File: src/rtl/mic1_uart_mmio.sv
// mic1_uart_mmio: memory-mapped bridge between the mic1 data port and the
// uart_rx / uart_tx serialisers. It holds received bytes in an RX FIFO and
// queues bytes for transmit in a TX FIFO. It also provides a status register,
// a sticky RX overrun flag and a stall for writes into a full TX FIFO.
//
// Ports
//   clk, rst             system clock, asynchronous active-high reset
//   bus_addr/read/write  mic1 data port strobes (already qualified with run)
//   bus_wdata            write data; only [7:0] reaches the TX FIFO
//   bus_rdata            combinational read data (0 unless a mapped read)
//   hit                  bus_addr decodes to DATA_ADDR or STATUS_ADDR
//   stall                DATA write into a full TX FIFO; the mic1 holds the strobe
//   rx_done, rx_data     byte-received pulse and byte from uart_rx
//   tx_start, tx_data    one-cycle start pulse and held byte to uart_tx
//   tx_busy              uart_tx is serialising
module mic1_uart_mmio #(
  parameter logic [31:0] DATA_ADDR   = 32'hFFFF_FFFD,
  parameter logic [31:0] STATUS_ADDR = 32'hFFFF_FFFC,
  parameter int          RX_DEPTH    = 16,
  parameter int          TX_DEPTH    = 16
) (
  input  logic        clk,
  input  logic        rst,
  input  logic [31:0] bus_addr,
  input  logic        bus_read,
  input  logic        bus_write,
  input  logic [31:0] bus_wdata,
  output logic [31:0] bus_rdata,
  output logic        hit,
  output logic        stall,
  input  logic        rx_done,
  input  logic [7:0]  rx_data,
  output logic        tx_start,
  output logic [7:0]  tx_data,
  input  logic        tx_busy
);

  localparam int RXA = $clog2(RX_DEPTH);
  localparam int RXW = RXA + 1;
  localparam int TXA = $clog2(TX_DEPTH);
  localparam int TXW = TXA + 1;

  // Storage is read asynchronously: the DATA read returns the RX head in the
  // same cycle as the strobe, so a registered-read RAM cannot be used here.
  logic [7:0]     rx_mem [RX_DEPTH];
  logic [7:0]     tx_mem [TX_DEPTH];
  logic [RXW-1:0] rx_wp_reg, rx_rp_reg;
  logic [TXW-1:0] tx_wp_reg, tx_rp_reg;
  logic           overrun_reg;
  logic           tx_start_reg;
  logic           tx_gap_reg;
  logic [7:0]     tx_data_reg;

  logic           data_sel, status_sel;
  logic           rx_empty, rx_full, tx_empty, tx_full;
  logic [RXW-1:0] rx_count;
  logic [TXW-1:0] tx_count;
  logic [7:0]     rx_head, tx_head;
  logic           rx_pop, rx_push, overrun_set, overrun_clr;
  logic           tx_push, tx_drain, tx_idle;
  logic [31:0]    status_word;

  assign data_sel   = (bus_addr == DATA_ADDR);
  assign status_sel = (bus_addr == STATUS_ADDR);
  assign hit        = data_sel | status_sel;

  // Pointers carry one extra wrap bit so full and empty can be distinguished.
  assign rx_empty = (rx_wp_reg == rx_rp_reg);
  assign rx_full  = (rx_wp_reg[RXA] != rx_rp_reg[RXA]) &&
                    (rx_wp_reg[RXA-1:0] == rx_rp_reg[RXA-1:0]);
  assign tx_empty = (tx_wp_reg == tx_rp_reg);
  assign tx_full  = (tx_wp_reg[TXA] != tx_rp_reg[TXA]) &&
                    (tx_wp_reg[TXA-1:0] == tx_rp_reg[TXA-1:0]);
  assign rx_count = rx_wp_reg - rx_rp_reg;
  assign tx_count = tx_wp_reg - tx_rp_reg;
  assign rx_head  = rx_mem[rx_rp_reg[RXA-1:0]];
  assign tx_head  = tx_mem[tx_rp_reg[TXA-1:0]];

  // A pop in the same cycle frees a slot, so a byte arriving at a full FIFO
  // is still kept.
  assign rx_pop      = bus_read & data_sel & ~rx_empty;
  assign rx_push     = rx_done & (~rx_full | rx_pop);
  assign overrun_set = rx_done & rx_full & ~rx_pop;
  assign overrun_clr = bus_write & status_sel & bus_wdata[4];

  // Stall uses the current full flag only; a same-cycle drain pop does not
  // let the held write through until the following cycle.
  assign tx_push  = bus_write & data_sel & ~tx_full;
  assign stall    = bus_write & data_sel & tx_full;
  // tx_gap covers the cycle before uart_tx raises tx_busy after a start.
  assign tx_drain = ~tx_empty & ~tx_busy & ~tx_start_reg & ~tx_gap_reg;
  assign tx_idle  = tx_empty & ~tx_busy & ~tx_start_reg & ~tx_gap_reg;

  assign status_word = {8'h00, 8'(tx_count), 8'(rx_count), 3'b000,
                        overrun_reg, tx_idle, tx_full, rx_full, ~rx_empty};

  always_comb begin
    bus_rdata = 32'h0;
    if (bus_read && data_sel && !rx_empty) begin
      bus_rdata = {24'h0, rx_head};
    end else if (bus_read && status_sel) begin
      bus_rdata = status_word;
    end
  end

  always_ff @(posedge clk) begin
    if (rx_push) begin
      rx_mem[rx_wp_reg[RXA-1:0]] <= rx_data;
    end
    if (tx_push) begin
      tx_mem[tx_wp_reg[TXA-1:0]] <= bus_wdata[7:0];
    end
  end

  always_ff @(posedge clk or posedge rst) begin
    if (rst) begin
      rx_wp_reg    <= '0;
      rx_rp_reg    <= '0;
      tx_wp_reg    <= '0;
      tx_rp_reg    <= '0;
      overrun_reg  <= 1'b0;
      tx_start_reg <= 1'b0;
      tx_gap_reg   <= 1'b0;
      tx_data_reg  <= 8'h00;
    end else begin
      if (rx_push) rx_wp_reg <= rx_wp_reg + RXW'(1);
      if (rx_pop)  rx_rp_reg <= rx_rp_reg + RXW'(1);
      if (tx_push) tx_wp_reg <= tx_wp_reg + TXW'(1);
      if (tx_drain) begin
        tx_rp_reg   <= tx_rp_reg + TXW'(1);
        tx_data_reg <= tx_head;
      end
      tx_start_reg <= tx_drain;
      tx_gap_reg   <= tx_start_reg;
      // A new overrun in the same cycle as a clear takes precedence.
      if (overrun_set) begin
        overrun_reg <= 1'b1;
      end else if (overrun_clr) begin
        overrun_reg <= 1'b0;
      end
    end
  end

  assign tx_start = tx_start_reg;
  assign tx_data  = tx_data_reg;

endmodule

File: config.mk
export PLATFORM = asap7
export DESIGN_NAME = mic1_uart_mmio
export DESIGN_NICKNAME = d
export VERILOG_FILES = /design/src/rtl/mic1_uart_mmio.sv
export SDC_FILE = /design/constraint.sdc
export NUM_CORES = 1
export LEC_CHECK = 0
export ABC_CLOCK_PERIOD_IN_PS = 930
export BUFFER_PORTS_ARGS = -buffer_cell BUFx2_ASAP7_75t_R
export CAP_MARGIN = 40
export CORE_AREA = 1 1 26.4 26.6
export CORNER = TC
export DETAILED_ROUTE_END_ITERATION = 8
export DIE_AREA = 0 0 27.4 27.6
export MAX_ROUTING_LAYER = M5
export PLACE_DENSITY = 0.5
export SLEW_MARGIN = 20
export SYNTH_ARGS = -nofsm -noshare
export SYNTH_HDL_FRONTEND = slang
export SYNTH_SLANG_ARGS = --single-unit
File: constraint.sdc
# times in ps, capacitances in fF
create_clock -name clk -period 930 [get_ports clk]
set_input_delay 46.5 -clock clk [delete_from_list [all_inputs] [get_ports clk]]
set_output_delay 46.5 -clock clk [all_outputs]
set_load 1 [all_outputs]
# --- Yosys cells after proc, flatten, opt, wreduce, memory -nomap -nowiden ---
# Memory sizes are Yosys's and may differ from the RTL's. A register that Yosys moved wholly into a read port is not among the register bits.
# Cells that the tools add are included.
word_totals:
  n_memories: 2
  output_inout_bits: 43
  ff_bits: 23
  ram_bits: 256
  elab_cells: 64
classes:
  n_reduce_logical: 7
  bitwise: 26
  mux: 8
  eq_ne: 8
  n_addsub: 6
memory_table:
  columns: ["name", "depth", "width", "rd", "rd_ports_with_merged_regs", "wr", "line", "source"]
  rows:
  - ["rx_mem", 16, 8, 1, 0, 1, "45", "logic [7:0] rx_mem [RX_DEPTH];"]
  - ["tx_mem", 16, 8, 1, 1, 1, "46", "logic [7:0] tx_mem [TX_DEPTH];"]
ops:
  columns: ["op", "n"]
  rows:
  - ["$eq A32 B32 Y1 const B", 2]
  - ["$mux W21", 2]
  - ["$add A5 B1 Y5 const B", 4]
  - ["$and A1 B1 Y1", 16]
  - ["$eq A5 B5 Y1", 2]
  - ["$sub A5 B5 Y5", 2]
  - ["$eq A4 B4 Y1", 2]
  - ["$not A1 Y1", 8]
  - ["$mux W1", 6]
  - ["$logic_and A1 B1 Y1", 5]
  - ["$ne A1 B1 Y1", 2]
  - ["$or A1 B1 Y1", 2]
  - ["$reduce_bool A2 Y1", 1]
  - ["$logic_not A1 Y1", 1]

# --- Longest topological paths before layout ---
# Gate-level depths: netlist of run 1.
depth:
  ltp_word: 7
  ltp_mapped: 10

# --- Worst setup path after synthesis of run 1 ---
# Ideal clock, no wire load.
synth_path:
  kind: "reg2out"
  startpoint: "register tx_rp_reg[0]"
  endpoint: "output bus_rdata[20]"
  t_required_ps: 883.5
  setup_slack_ps: 567.4
  stages_incl_launch_ff: 11
  t_arrival_ps: 316.1
  n_path_buf: 3
  path_cell_list: "DFFASRHQNx1 > BUFx3 > BUFx2 > BUFx2 > INVx1 > NAND2x1 > FAx1 > MAJx2 > MAJx2 > XNOR2x2 > AND2x2"
synth_between:
  elab_chain_cells: 3
synth_lines:
  columns: ["item", "line", "source"]
  rows:
  - ["start, declared", "48", "logic [TXW-1:0] tx_wp_reg, tx_rp_reg;"]
  - ["start signal, assigned", "130", "tx_rp_reg <= tx_rp_reg + TXW'(1);"]
  - ["$sub A5 B5 Y5", "75", "assign tx_count = tx_wp_reg - tx_rp_reg;"]
  - ["$mux W21", "101", "end else if (bus_read && status_sel) begin"]
  - ["$mux W21", "99", "if (bus_read && data_sel && !rx_empty) begin"]
  - ["end, declared", "28", "output logic [31:0] bus_rdata,"]
# Every way passes these cells.

# --- Worst setup path after layout of run 1 ---
layout_path:
  startpoint: "register rx_rp_reg[2]"
  endpoint: "output bus_rdata[4]"
layout_between:
  elab_chain_cells: 4
layout_lines:
  columns: ["item", "line", "source"]
  rows:
  - ["start, declared", "47", "logic [RXW-1:0] rx_wp_reg, rx_rp_reg;"]
  - ["start signal, assigned", "127", "if (rx_pop) rx_rp_reg <= rx_rp_reg + RXW'(1);"]
  - ["branches (longest 3 deep; another with $mem_v2 Z16 W8)", null, null]
  - ["$mux W21 *", "99", null]
# Mark *: on every way between the ends.

==> reports/qor.yml, run 1 <==
outcome: "finished, final reports clean"
p_int_uw: 957
avgSynthCellArea_um2: 0.127
place.gp.congestion: 0.608
p_leak_nw: 216
worstReg2RegEnd: "tx_mem[4][0]"
fin_cells: 2016
worst-r2r-setup-slack_ps: 456
finalSetupViolCount: 0
routed-wl-m4_um: 313
cp_max_fo: 15
startpoint_type: "register"
cts_buffers: 18
pin_count: 121
dp_cells: 1975
clk_latency_ps: 89
die_h_um: 27.6
r2r-start: "tx_wp_reg[0]"
rr_worst_depth: 8
grt_max_degree: 76
power_frac_comb_pct: 37.7
cts_buffer_depth: 3
htreeDepth: 1
rows: 94
die_x_um: 27.4
start_util_pct: 34.8
grt.total_usage_pct: 11.6
synthCells: 1762
netlist_area_um2: 224
drc_errors: 0
pwr-share-seq_pct: 41.4
worstSetupPathType: "register to output pin"
cap_violations: 0
io_buffers: 82
drive_gt1_share_pct: 33.4
core_area_um2: 643
syn_to_final_growth_pct: 5.86
dp_hpwl_mm: 3.77
fmax_mhz: 1860
whs_ps: 9.29
drtIter0Drc: 375
nFillCells: 3197
hold_path_class: "primary input to async pin"
routed_wl_mm: 5.81
ys_seq_elements: 287
antenna_cells: 0
ys.warnings.count: 1
grt_pass1_wl_mm: 8.55
drt-m2-wl_mm: 2.40
worst_slew_pin_slew_ps: 238
post_synth_num_cell_types: 39
cts.sinks: 287
wl_per_cell_um: 2.88
end_kind: "output pin"
die-area_um2: 756
min_period_ps: 539
async_flop_share_pct: 10.8
postRouteAntennaNets: 0
first_global_vias: 14400
worstPathArrival_ps: 492
vias: 16300
finalSetupTns_ps: 0
cts_resized: 0
synth_top_area_cell: "DFFHQNx1"
hold_viol_final: 0
avgViaCountPerCell: 8.08
p_sw_share_pct: 32.1
period_share_pct: 57.9
cts_root_buffer: "BUFx8"
worst_slew_margin_rel_pct: 25.5
synth_top_area_share_pct: 33.4
gr-total-overflow: 0
ys_top_cells_by_area: "DFFHQNx1, OA211x2, NAND2x1"
final_net_count: 1852
clk_pin_slew_ps: 18
power.share.clock_pct: 20.9
detail_route.first_pass.iterations: 4
slew_violations: 0
yosys_most_used_dff: "DFFHQNx1"
cp.required_ps: 884
cts_tree: "built"
dr_wl_m3_mm: 2.94
p_per_area_nw_per_um2: 5950
rsz0062_at_grt: "false"
switching_power_uw: 453
fin_skew_ps: 8.59
ir_drop_mv: 1.69
yosysSeqAreaShare_pct: 38.6
## cell type report
class | instances | area, µm² | area share [%]
repair buffers | 110 | 10.2 | 4.30
clock inverters | 4 | 0.350 | 0.148
multi-input cells | 1069 | 114 | 48.0
clock buffers | 26 | 6.93 | 2.92
tie cells | 45 | 1.97 | 0.831
inverters | 239 | 10.5 | 4.41
well taps | 236 | 6.88 | 2.90
flip-flops and latches | 287 | 86.4 | 36.5
## placed cells by master (no fill, tap or decap), types with 5 or more instances in the layout
| cell type | n |
|---|---|
| AND2x2 | 18 |
| AND3x1 | 100 |
| AND4x1 | 29 |
| AND5x1 | 7 |
| AO21x1 | 132 |
| AO21x2 | 50 |
| AOI21x1 | 84 |
| BUFx16f | 20 |
| BUFx2 | 96 |
| BUFx3 | 8 |
| DFFASRHQNx1 | 31 |
| DFFHQNx1 | 256 |
| INVx1 | 239 |
| NAND2x1 | 136 |
| NOR2x1 | 12 |
| OA211x2 | 256 |
| OA21x2 | 65 |
| OA31x2 | 11 |
| OA33x2 | 5 |
| OAI21x1 | 18 |
| OR3x1 | 45 |
| OR4x1 | 6 |
| OR5x1 | 31 |
| TIEHIx1 | 31 |
| TIELOx1 | 14 |
| XNOR2x2 | 22 |
| XOR2x2 | 13 |
## per-layer routing
layer,up-vias,global-route usage (%),share of wire [%]
M2,9328,21.3,41
M1,6119,-,-
M4,115,1.13,5.4
M5,0,1.59,2.7
M6,0,-,0
M3,720,19.0,51
M7,-,-,0
## logic make-up (layout without fill, tap and decap cells)
kind of cell	Yosys count	in the layout	synth area share [%]
other	2	45	0.0391
AND/OR/NAND/NOR	398	398	16.8
flip-flops	287	287	38.6
XOR/XNOR	36	36	2.59
AO/OA/AOI/OAI	627	627	30.8
adder cells (fa/ha/maj)	8	8	0.599
buffers and inverters	404	379	10.5
## repair_timing
item | in CTS | in global routing
setup buffers | 0 | 0
endpoints found under the hold margin | 68 | 0
hold buffers | 11 | 0
## worst max-delay path: stages (launching register included)
cell and delay [ps]:
DFFASRHQNx1 109, INVx1 104, NAND2x1 41, OA33x2 54, OA31x2 32, AO32x1 31, BUFx2 21
## stage by stage
stage / area, µm² / utilization, % / total power [mW] / setup slack, ps
4_1_cts: 237 / 36.9 / 1.41 / 395
5_1_grt: 237 / 36.9 / 1.45 / 377
3_3_place_gp: 226 / 35.2 / 1.11 / 456
3_5_place_dp: 229 / 35.6 / 1.13 / 474
6_report: 237 / 36.9 / 1.41 / 391
2_1_floorplan: 226 / - / 1.06 / 567
## worst max path at each step
| stage | depth (start not counted) | end | slack (ps) | startpoint |
|---|---|---|---|---|
| global placement | 6 | tx_mem[4][4] | 456 | tx_wp_reg[0] |
| finish | 6 | bus_rdata[4] | 391 | rx_rp_reg[2] |
| global route | 6 | bus_rdata[2] | 377 | rx_rp_reg[2] |
| detailed placement | 6 | rx_wp_reg[4] | 474 | rx_rp_reg[1] |
| floorplan | 10 | bus_rdata[20] | 567 | tx_rp_reg[0] |
| CTS | 7 | bus_rdata[0] | 395 | rx_rp_reg[1] |
## power groups by stage
stage | sequential [mW] | combinational [mW] | clock (mW)
finish | 0.584 | 0.531 | 0.294
global route | 0.588 | 0.557 | 0.307
CTS | 0.585 | 0.532 | 0.297
detailed placement | 0.597 | 0.528 | 0
global placement | 0.597 | 0.514 | 0
floorplan | 0.585 | 0.472 | 0
## cells in the mapped netlist, drive strengths merged, types with 22 or more instances
| cell type | instances |
|---|---|
| BUF | 165 |
| DFFHQN | 256 |
| DFFASRHQN | 31 |
| OA21 | 65 |
| AND4 | 29 |
| OR3 | 45 |
| AOI21 | 84 |
| XNOR2 | 22 |
| NAND2 | 137 |
| OA211 | 256 |
| AND3 | 100 |
| OR5 | 32 |
| INV | 239 |
| AO21 | 182 |
Note: power is estimated with default switching activity, not from simulation.
==> run 2, diff against run 1 <==
==> config.mk (replaced) <==
export PLATFORM = asap7
export DESIGN_NAME = mic1_uart_mmio
export DESIGN_NICKNAME = d
export VERILOG_FILES = /design/src/rtl/mic1_uart_mmio.sv
export SDC_FILE = /design/constraint.sdc
export NUM_CORES = 1
export LEC_CHECK = 0
export ABC_AREA = 1
export ABC_CLOCK_PERIOD_IN_PS = 470
export BUFFER_PORTS_ARGS = -buffer_cell BUFx2_ASAP7_75t_R
export CAP_MARGIN = 40
export CORE_AREA = 1 1 28.3 28.5
export CORNER = TC
export DETAILED_ROUTE_END_ITERATION = 8
export DIE_AREA = 0 0 29.3 29.5
export MAX_ROUTING_LAYER = M5
export PLACE_DENSITY = 0.51
export SLEW_MARGIN = 20
export SYNTH_ARGS = -nofsm -noshare
export SYNTH_HDL_FRONTEND = slang
export SYNTH_SLANG_ARGS = --single-unit
==> constraint.sdc (replaced) <==
# times in ps, capacitances in fF
create_clock -name clk -period 470 [get_ports clk]
set_input_delay 23.5 -clock clk [delete_from_list [all_inputs] [get_ports clk]]
set_output_delay 23.5 -clock clk [all_outputs]
set_load 1 [all_outputs]
==> run 2 against run 1 <==
Compared with the run above:
- non-clock buffer count is 50 higher
- sequential power grew 100%
- routed wire length is 8.4% higher
- setup slack worse by 370 ps
- first-iteration DRC count fell by 48%
- via count up 5.4%
- global-route usage shrank 0.33 points
- clock skew down 1.2 ps
- core utilization down 0.26 points
- total power is 110% higher
- final cell count increased by 19%
- synthesized area increased by 15%
- critical path type unchanged
- critical endpoint is now bus_rdata[12]
- largest power group is now combinational logic
==> reports/qor.yml, run 2 <==
cts_buffers: 18
first_global_vias: 15600
end_kind: "output pin"
ys_seq_elements: 287
worst_slew_margin_rel_pct: 26.0
postRouteAntennaNets: 0
rsz0062_at_grt: "false"
cts_buffer_depth: 3
syn_to_final_growth_pct: 5.86
synth_most_common_cell: "NOR2x1"
pin_count: 121
fin_skew_ps: 7.41
avgViaCountPerCell: 7.16
finalSetupViolCount: 0
grt_pass1_wl_mm: 9.30
min_period_ps: 452
yosys_most_used_dff: "DFFHQNx1"
ys.warnings.count: 1
whs_ps: 5.40
detail_route.first_pass.iterations: 4
avgSynthCellArea_um2: 0.123
io_buffers: 82
core_area_um2: 744
netlist_area_um2: 257
nFillCells: 3732
gr-total-overflow: 0
worstPathArrival_ps: 428
clk_latency_ps: 89
die_x_um: 29.3
synthCells: 2083
fmax_mhz: 2210
antenna_cells: 0
ys_top_cells_by_area: "DFFHQNx1, NOR2x1, AOI21x1"
outcome: "finished, final reports clean"
layout_commonest_cell: "NOR2x1"
finalSetupTns_ps: 0
htreeDepth: 1
cp.required_ps: 447
synthTopCellsByCount: "NOR2x1, INVx1, DFFHQNx1"
cts_tree: "built"
grt.total_usage_pct: 11.3
die_h_um: 29.5
drc_errors: 0
cts.sinks: 287
p_leak_nw: 223
ir_drop_mv: 4.21
post_synth_num_cell_types: 39
cap_violations: 0
worst_slew_pin_slew_ps: 237
yosysSeqAreaShare_pct: 33.6
place.gp.congestion: 0.593
async_flop_share_pct: 10.8
cts_root_buffer: "BUFx8"
worstSetupPathType: "register to output pin"
hold_path_class: "primary input to register"
wl_per_cell_um: 2.63
final_net_count: 2213
drtIter0Drc: 195
slew_violations: 0
period_share_pct: 96.2
p_per_area_nw_per_um2: 11100
startpoint_type: "register"
dp_hpwl_mm: 4.06
rows: 101
vias: 17200
synth_top_area_share_pct: 29.0
cts_resized: 0
p_total_mw: 3.02
cts_post_setup_buffers_inserted: 0
synth_top_area_cell: "DFFHQNx1"
routed_wl_mm: 6.29
hold_viol_final: 0
start_util_pct: 34.6
clk_pin_slew_ps: 16
drive_gt1_share_pct: 16.8
die-area_um2: 864
grt_max_degree: 74
cp_max_fo: 34
final_cell_mix: "NOR2x1, INVx1, DFFHQNx1, AO21x1, NAND2x1"
## run 2: cell types whose count changed after synthesis, sizes merged, moves of 32 or more
cell,change
AND3,-78
AOI21,+83
INV,+65
NAND2,+54
NAND3,+126
NOR2,+299
OA211,-256
OAI21,+130
OR5,-32
## run 2: cells by family (layout without fill, tap and decap cells)
family | Yosys count | after routing | synth area share (%)
and+or+nand+nor | 697 | 697 | 28.9
other | 2 | 45 | 0.0340
adders and majority gates | 6 | 6 | 0.420
xor gates and xnor gates | 27 | 27 | 1.68
buffers and inverters | 479 | 496 | 11.0
AOI/OAI and AO/OA | 585 | 585 | 24.4
DFF | 287 | 287 | 33.6
## run 2: repair_timing
action / CTS / global route
hold buffers: 16 / 1
endpoints found under the hold margin: 150 / 1
endpoints found under the setup margin: 0 / 0
## run 2: routing by layer
metal	vias to the layer above	global-route usage, %	wire, µm	share of wire [%]
M1	6605	-	-	-
M2	9745	22.2	2770	44
M3	729	17.3	3000	48
M4	81	1.48	428	6.8
M5	0	1.09	94	1.5
M6	0	-	0	0
M7	-	-	0	0
## run 2: worst paths after layout
path,slack (ps),depth (start not counted),to,start
max in group asynchronous,422,5,tx_rp_reg[0],rst
min in group asynchronous,7,5,tx_data[6],rst
hold reg to reg,52,1,tx_mem[15][0],tx_mem[15][0]
hold / removal,5,3,tx_mem[7][3],bus_wdata[3]
setup / recovery,18,7,bus_rdata[12],rx_rp_reg[1]
setup reg to reg,49,10,tx_mem[2][7],tx_rp_reg[3]
## run 2: layout make-up
class	instances	area, µm²	share of cell area [%]
multi-input cells	1315	142	52.3
clock inverters	2	0.146	0.0536
repair buffers	160	13.3	4.87
clock buffers	30	7.22	2.65
flip-flops and latches	287	86.4	31.7
tie cells	45	1.97	0.723
inverters	304	13.4	4.92
well taps	253	7.38	2.71
## run 2: critical path, stage by stage, from the launching register on
cell,delay [ps]
DFFASRHQNx1,67
BUFx3,66
FAx1,53
MAJx2,39
MAJx2,27
XOR2x2,33
AND3x1,31
BUFx2,24
## run 2: power breakdown
| group | internal, mW | switching [mW] | leakage [nW] | total [mW] |
|---|---|---|---|---|
| clock | 0.318 | 0.266 | 11.1 | 0.584 |
| sequential | 1.07 | 0.106 | 62.7 | 1.18 |
| combinational | 0.477 | 0.781 | 149 | 1.26 |
| total | 1.86 | 1.15 | 223 | 3.02 |
## run 2: through the flow
stage	cells	cell area, µm²	utilization (%)	setup WS [ps]
after floorplan	2126	259	-	130
after global placement	2346	263	35.4	60.4
after detailed placement	2346	263	35.4	57.0
after CTS	2394	272	36.5	11.7
after global routing	2396	272	36.6	2.98
final	2396	272	36.6	18.1
==> run 3, diff against run 2 <==
--- a/config.mk
+++ b/config.mk
@@ -9,12 +9,12 @@
 export ABC_CLOCK_PERIOD_IN_PS = 470
 export BUFFER_PORTS_ARGS = -buffer_cell BUFx2_ASAP7_75t_R
 export CAP_MARGIN = 40
-export CORE_AREA = 1 1 28.3 28.5
+export CORE_AREA = 0.8 0.8 26.3 26.5
 export CORNER = TC
 export DETAILED_ROUTE_END_ITERATION = 8
-export DIE_AREA = 0 0 29.3 29.5
+export DIE_AREA = 0 0 27.1 27.3
 export MAX_ROUTING_LAYER = M5
-export PLACE_DENSITY = 0.51
+export PLACE_DENSITY = 0.57
 export SLEW_MARGIN = 20
 export SYNTH_ARGS = -nofsm -noshare
 export SYNTH_HDL_FRONTEND = slang
==> run 3 against run 2 <==
Compared with the run above:
- die area fell by 14%
- flip-flop and latch count unchanged
- non-clock buffer count shrank 3
- clock skew is 1.2 ps higher
- global-route usage rose by 1.3 points
==> reports/qor.yml, run 3 (synthesized netlist as in run 2, its figures left out) <==
outcome: "finished, final reports clean"
worst-r2r-setup-slack_ps: 58
hold_path_class: "primary input to async pin"
gr-total-overflow: 0
cap_violations: 0
fin_skew_ps: 8.58
finalSetupViolCount: 0
worst_slew_pin_slew_ps: 233
wl_per_cell_um: 2.51
multi_input_area_um2: 142
cts_buffers: 19
pwr-share-seq_pct: 38.3
switching_power_mw: 1.15
antenna_cells: 0
finalSetupTns_ps: 0
power.share.clock_pct: 21.2
final_cell_mix: "NOR2x1, INVx1, DFFHQNx1, AO21x1, NAND2x1"
grt_max_degree: 74
postRouteAntennaNets: 0
io_buffers: 82
rr_worst_depth: 10
detail_route.first_pass.iterations: 4
whs_ps: 3.10
hold_viol_final: 0
place.gp.congestion: 0.608
period_share_pct: 94.4
worstPathArrival_ps: 420
layout_commonest_cell: "NOR2x1"
rows: 95
p_per_area_nw_per_um2: 11200
grt.total_usage_pct: 12.6
p_sw_share_pct: 37.6
vias: 17200
worstSetupPathType: "register to output pin"
rsz0062_at_grt: "false"
worstReg2RegEnd: "tx_mem[10][0]"
die_h_um: 27.3
start_util_pct: 39.3
clk_pin_slew_ps: 16
r2r-start: "tx_rp_reg[3]"
slew_violations: 0
cts.sinks: 287
grt_pass1_wl_mm: 8.94
drive_gt1_share_pct: 16.7
dr_wl_m3_mm: 2.87
worst_slew_margin_rel_pct: 27.3
pin_count: 121
die-area_um2: 740
clk_latency_ps: 90
dp_hpwl_mm: 3.81
syn_to_final_growth_pct: 6.23
fmax_mhz: 2250
die_x_um: 27.1
cts_tree: "built"
critPathSlowestCell: "DFFASRHQNx1"
core_area_um2: 654
htreeDepth: 1
min_period_ps: 444
startpoint_type: "register"
end_kind: "output pin"
power_frac_comb_pct: 40.5
seqCellArea_um2: 86.4
cp.required_ps: 447
p_int_mw: 1.91
drtIter0Drc: 240
crit_path_cell_trace: "INVx1 -> BUFx3 -> OA21x2 -> OA21x2 -> NOR2x1 -> AO21x1 -> AO21x1 -> AND3x1 -> BUFx2"
cp_max_fo: 16
drt-m2-wl_mm: 2.53
ir_drop_mv: 4.46
cts_resized: 0
avgViaCountPerCell: 7.22
routed_wl_mm: 5.97
final_net_count: 2211
cts_buffer_depth: 3
first_global_vias: 15600
p_leak_nw: 225
cts_root_buffer: "BUFx8"
routed-wl-m4_um: 433
nFillCells: 3315
cp_slowest_stage_delay_ps: 75
drc_errors: 0
run 3: cell count changes in the layout (fill, tap and decap cells not counted):
cell | previous run | this run
BUFx6f | 8 | 7
BUFx16f | 17 | 18
BUFx24 | 1 | 4
BUFx3 | 52 | 48
CKINVDCx6p67 | 0 | 1
BUFx2 | 104 | 101
BUFx4f | 3 | 4
run 3: worst max-delay path by stage:
stage | slack [ps] | start | to | cells past startpoint
2_1_floorplan | 130 | rx_rp_reg[1] | rx_mem[3][0] | 11
3_3_place_gp | 65 | tx_rp_reg[3] | tx_mem[10][4] | 10
3_5_place_dp | 60 | tx_rp_reg[3] | tx_mem[10][0] | 10
4_1_cts | 21 | rx_rp_reg[1] | bus_rdata[6] | 9
5_1_grt | 8 | rx_rp_reg[1] | bus_rdata[6] | 9
6_report | 26 | rx_rp_reg[1] | bus_rdata[6] | 9
run 3: final cells by class:
class	instances	share of cell area (%)
clock inverter	3	0.182
clock buffer	30	3.01
multi-input combinational	1315	52.1
timing repair buffer	157	4.86
sequential	287	31.6
inverter	304	4.91
tap	238	2.54
tie	45	0.721
run 3: routing by layer:
layer	GRT usage, %	up-vias	share of wire [%]
M2	24.1	9724	42
M7	-	-	0
M4	1.54	117	7.3
M3	19.7	725	48
M5	1.55	0	2.2
M6	-	0	0
M1	-	6601	-
run 3: what timing repair did:
| action | in CTS | in global routing |
|---|---|---|
| endpoints found under the setup margin | 0 | 0 |
| hold buffers | 17 | 0 |
| setup buffers | 0 | 0 |
| hold endpoints to repair | 161 | 0 |
run 3: power groups by stage:
stage | logic (mW) | registers (mW) | clock network (mW)
floorplan | 1.12 | 1.18 | 0
global placement | 1.23 | 1.20 | 0
detailed placement | 1.24 | 1.20 | 0
CTS | 1.25 | 1.18 | 0.658
global route | 1.31 | 1.19 | 0.679
finish | 1.24 | 1.18 | 0.650
run 3: metrics by stage:
stage / std cells / cell area, µm² / worst slack, ps / power [mW] / utilization (%)
3_3_place_gp: 2327 / 262 / 64.6 / 2.43 / 40.1
2_1_floorplan: 2126 / 259 / 130 / 2.30 / -
4_1_cts: 2379 / 273 / 21.4 / 3.08 / 41.8
5_1_grt: 2379 / 273 / 8.32 / 3.17 / 41.8
6_report: 2379 / 273 / 26.5 / 3.07 / 41.8
3_5_place_dp: 2329 / 263 / 60.1 / 2.44 / 40.2
run 3: worst max-delay path, delay by kind of cell (launching register included):
| kind | cells | cell delay (ps) |
|---|---|---|
| buffers and inverters | 3 | 122 |
| AOI/OAI and AO/OA | 4 | 97 |
| and+or+nand+nor | 2 | 29 |
| DFF | 1 | 75 |
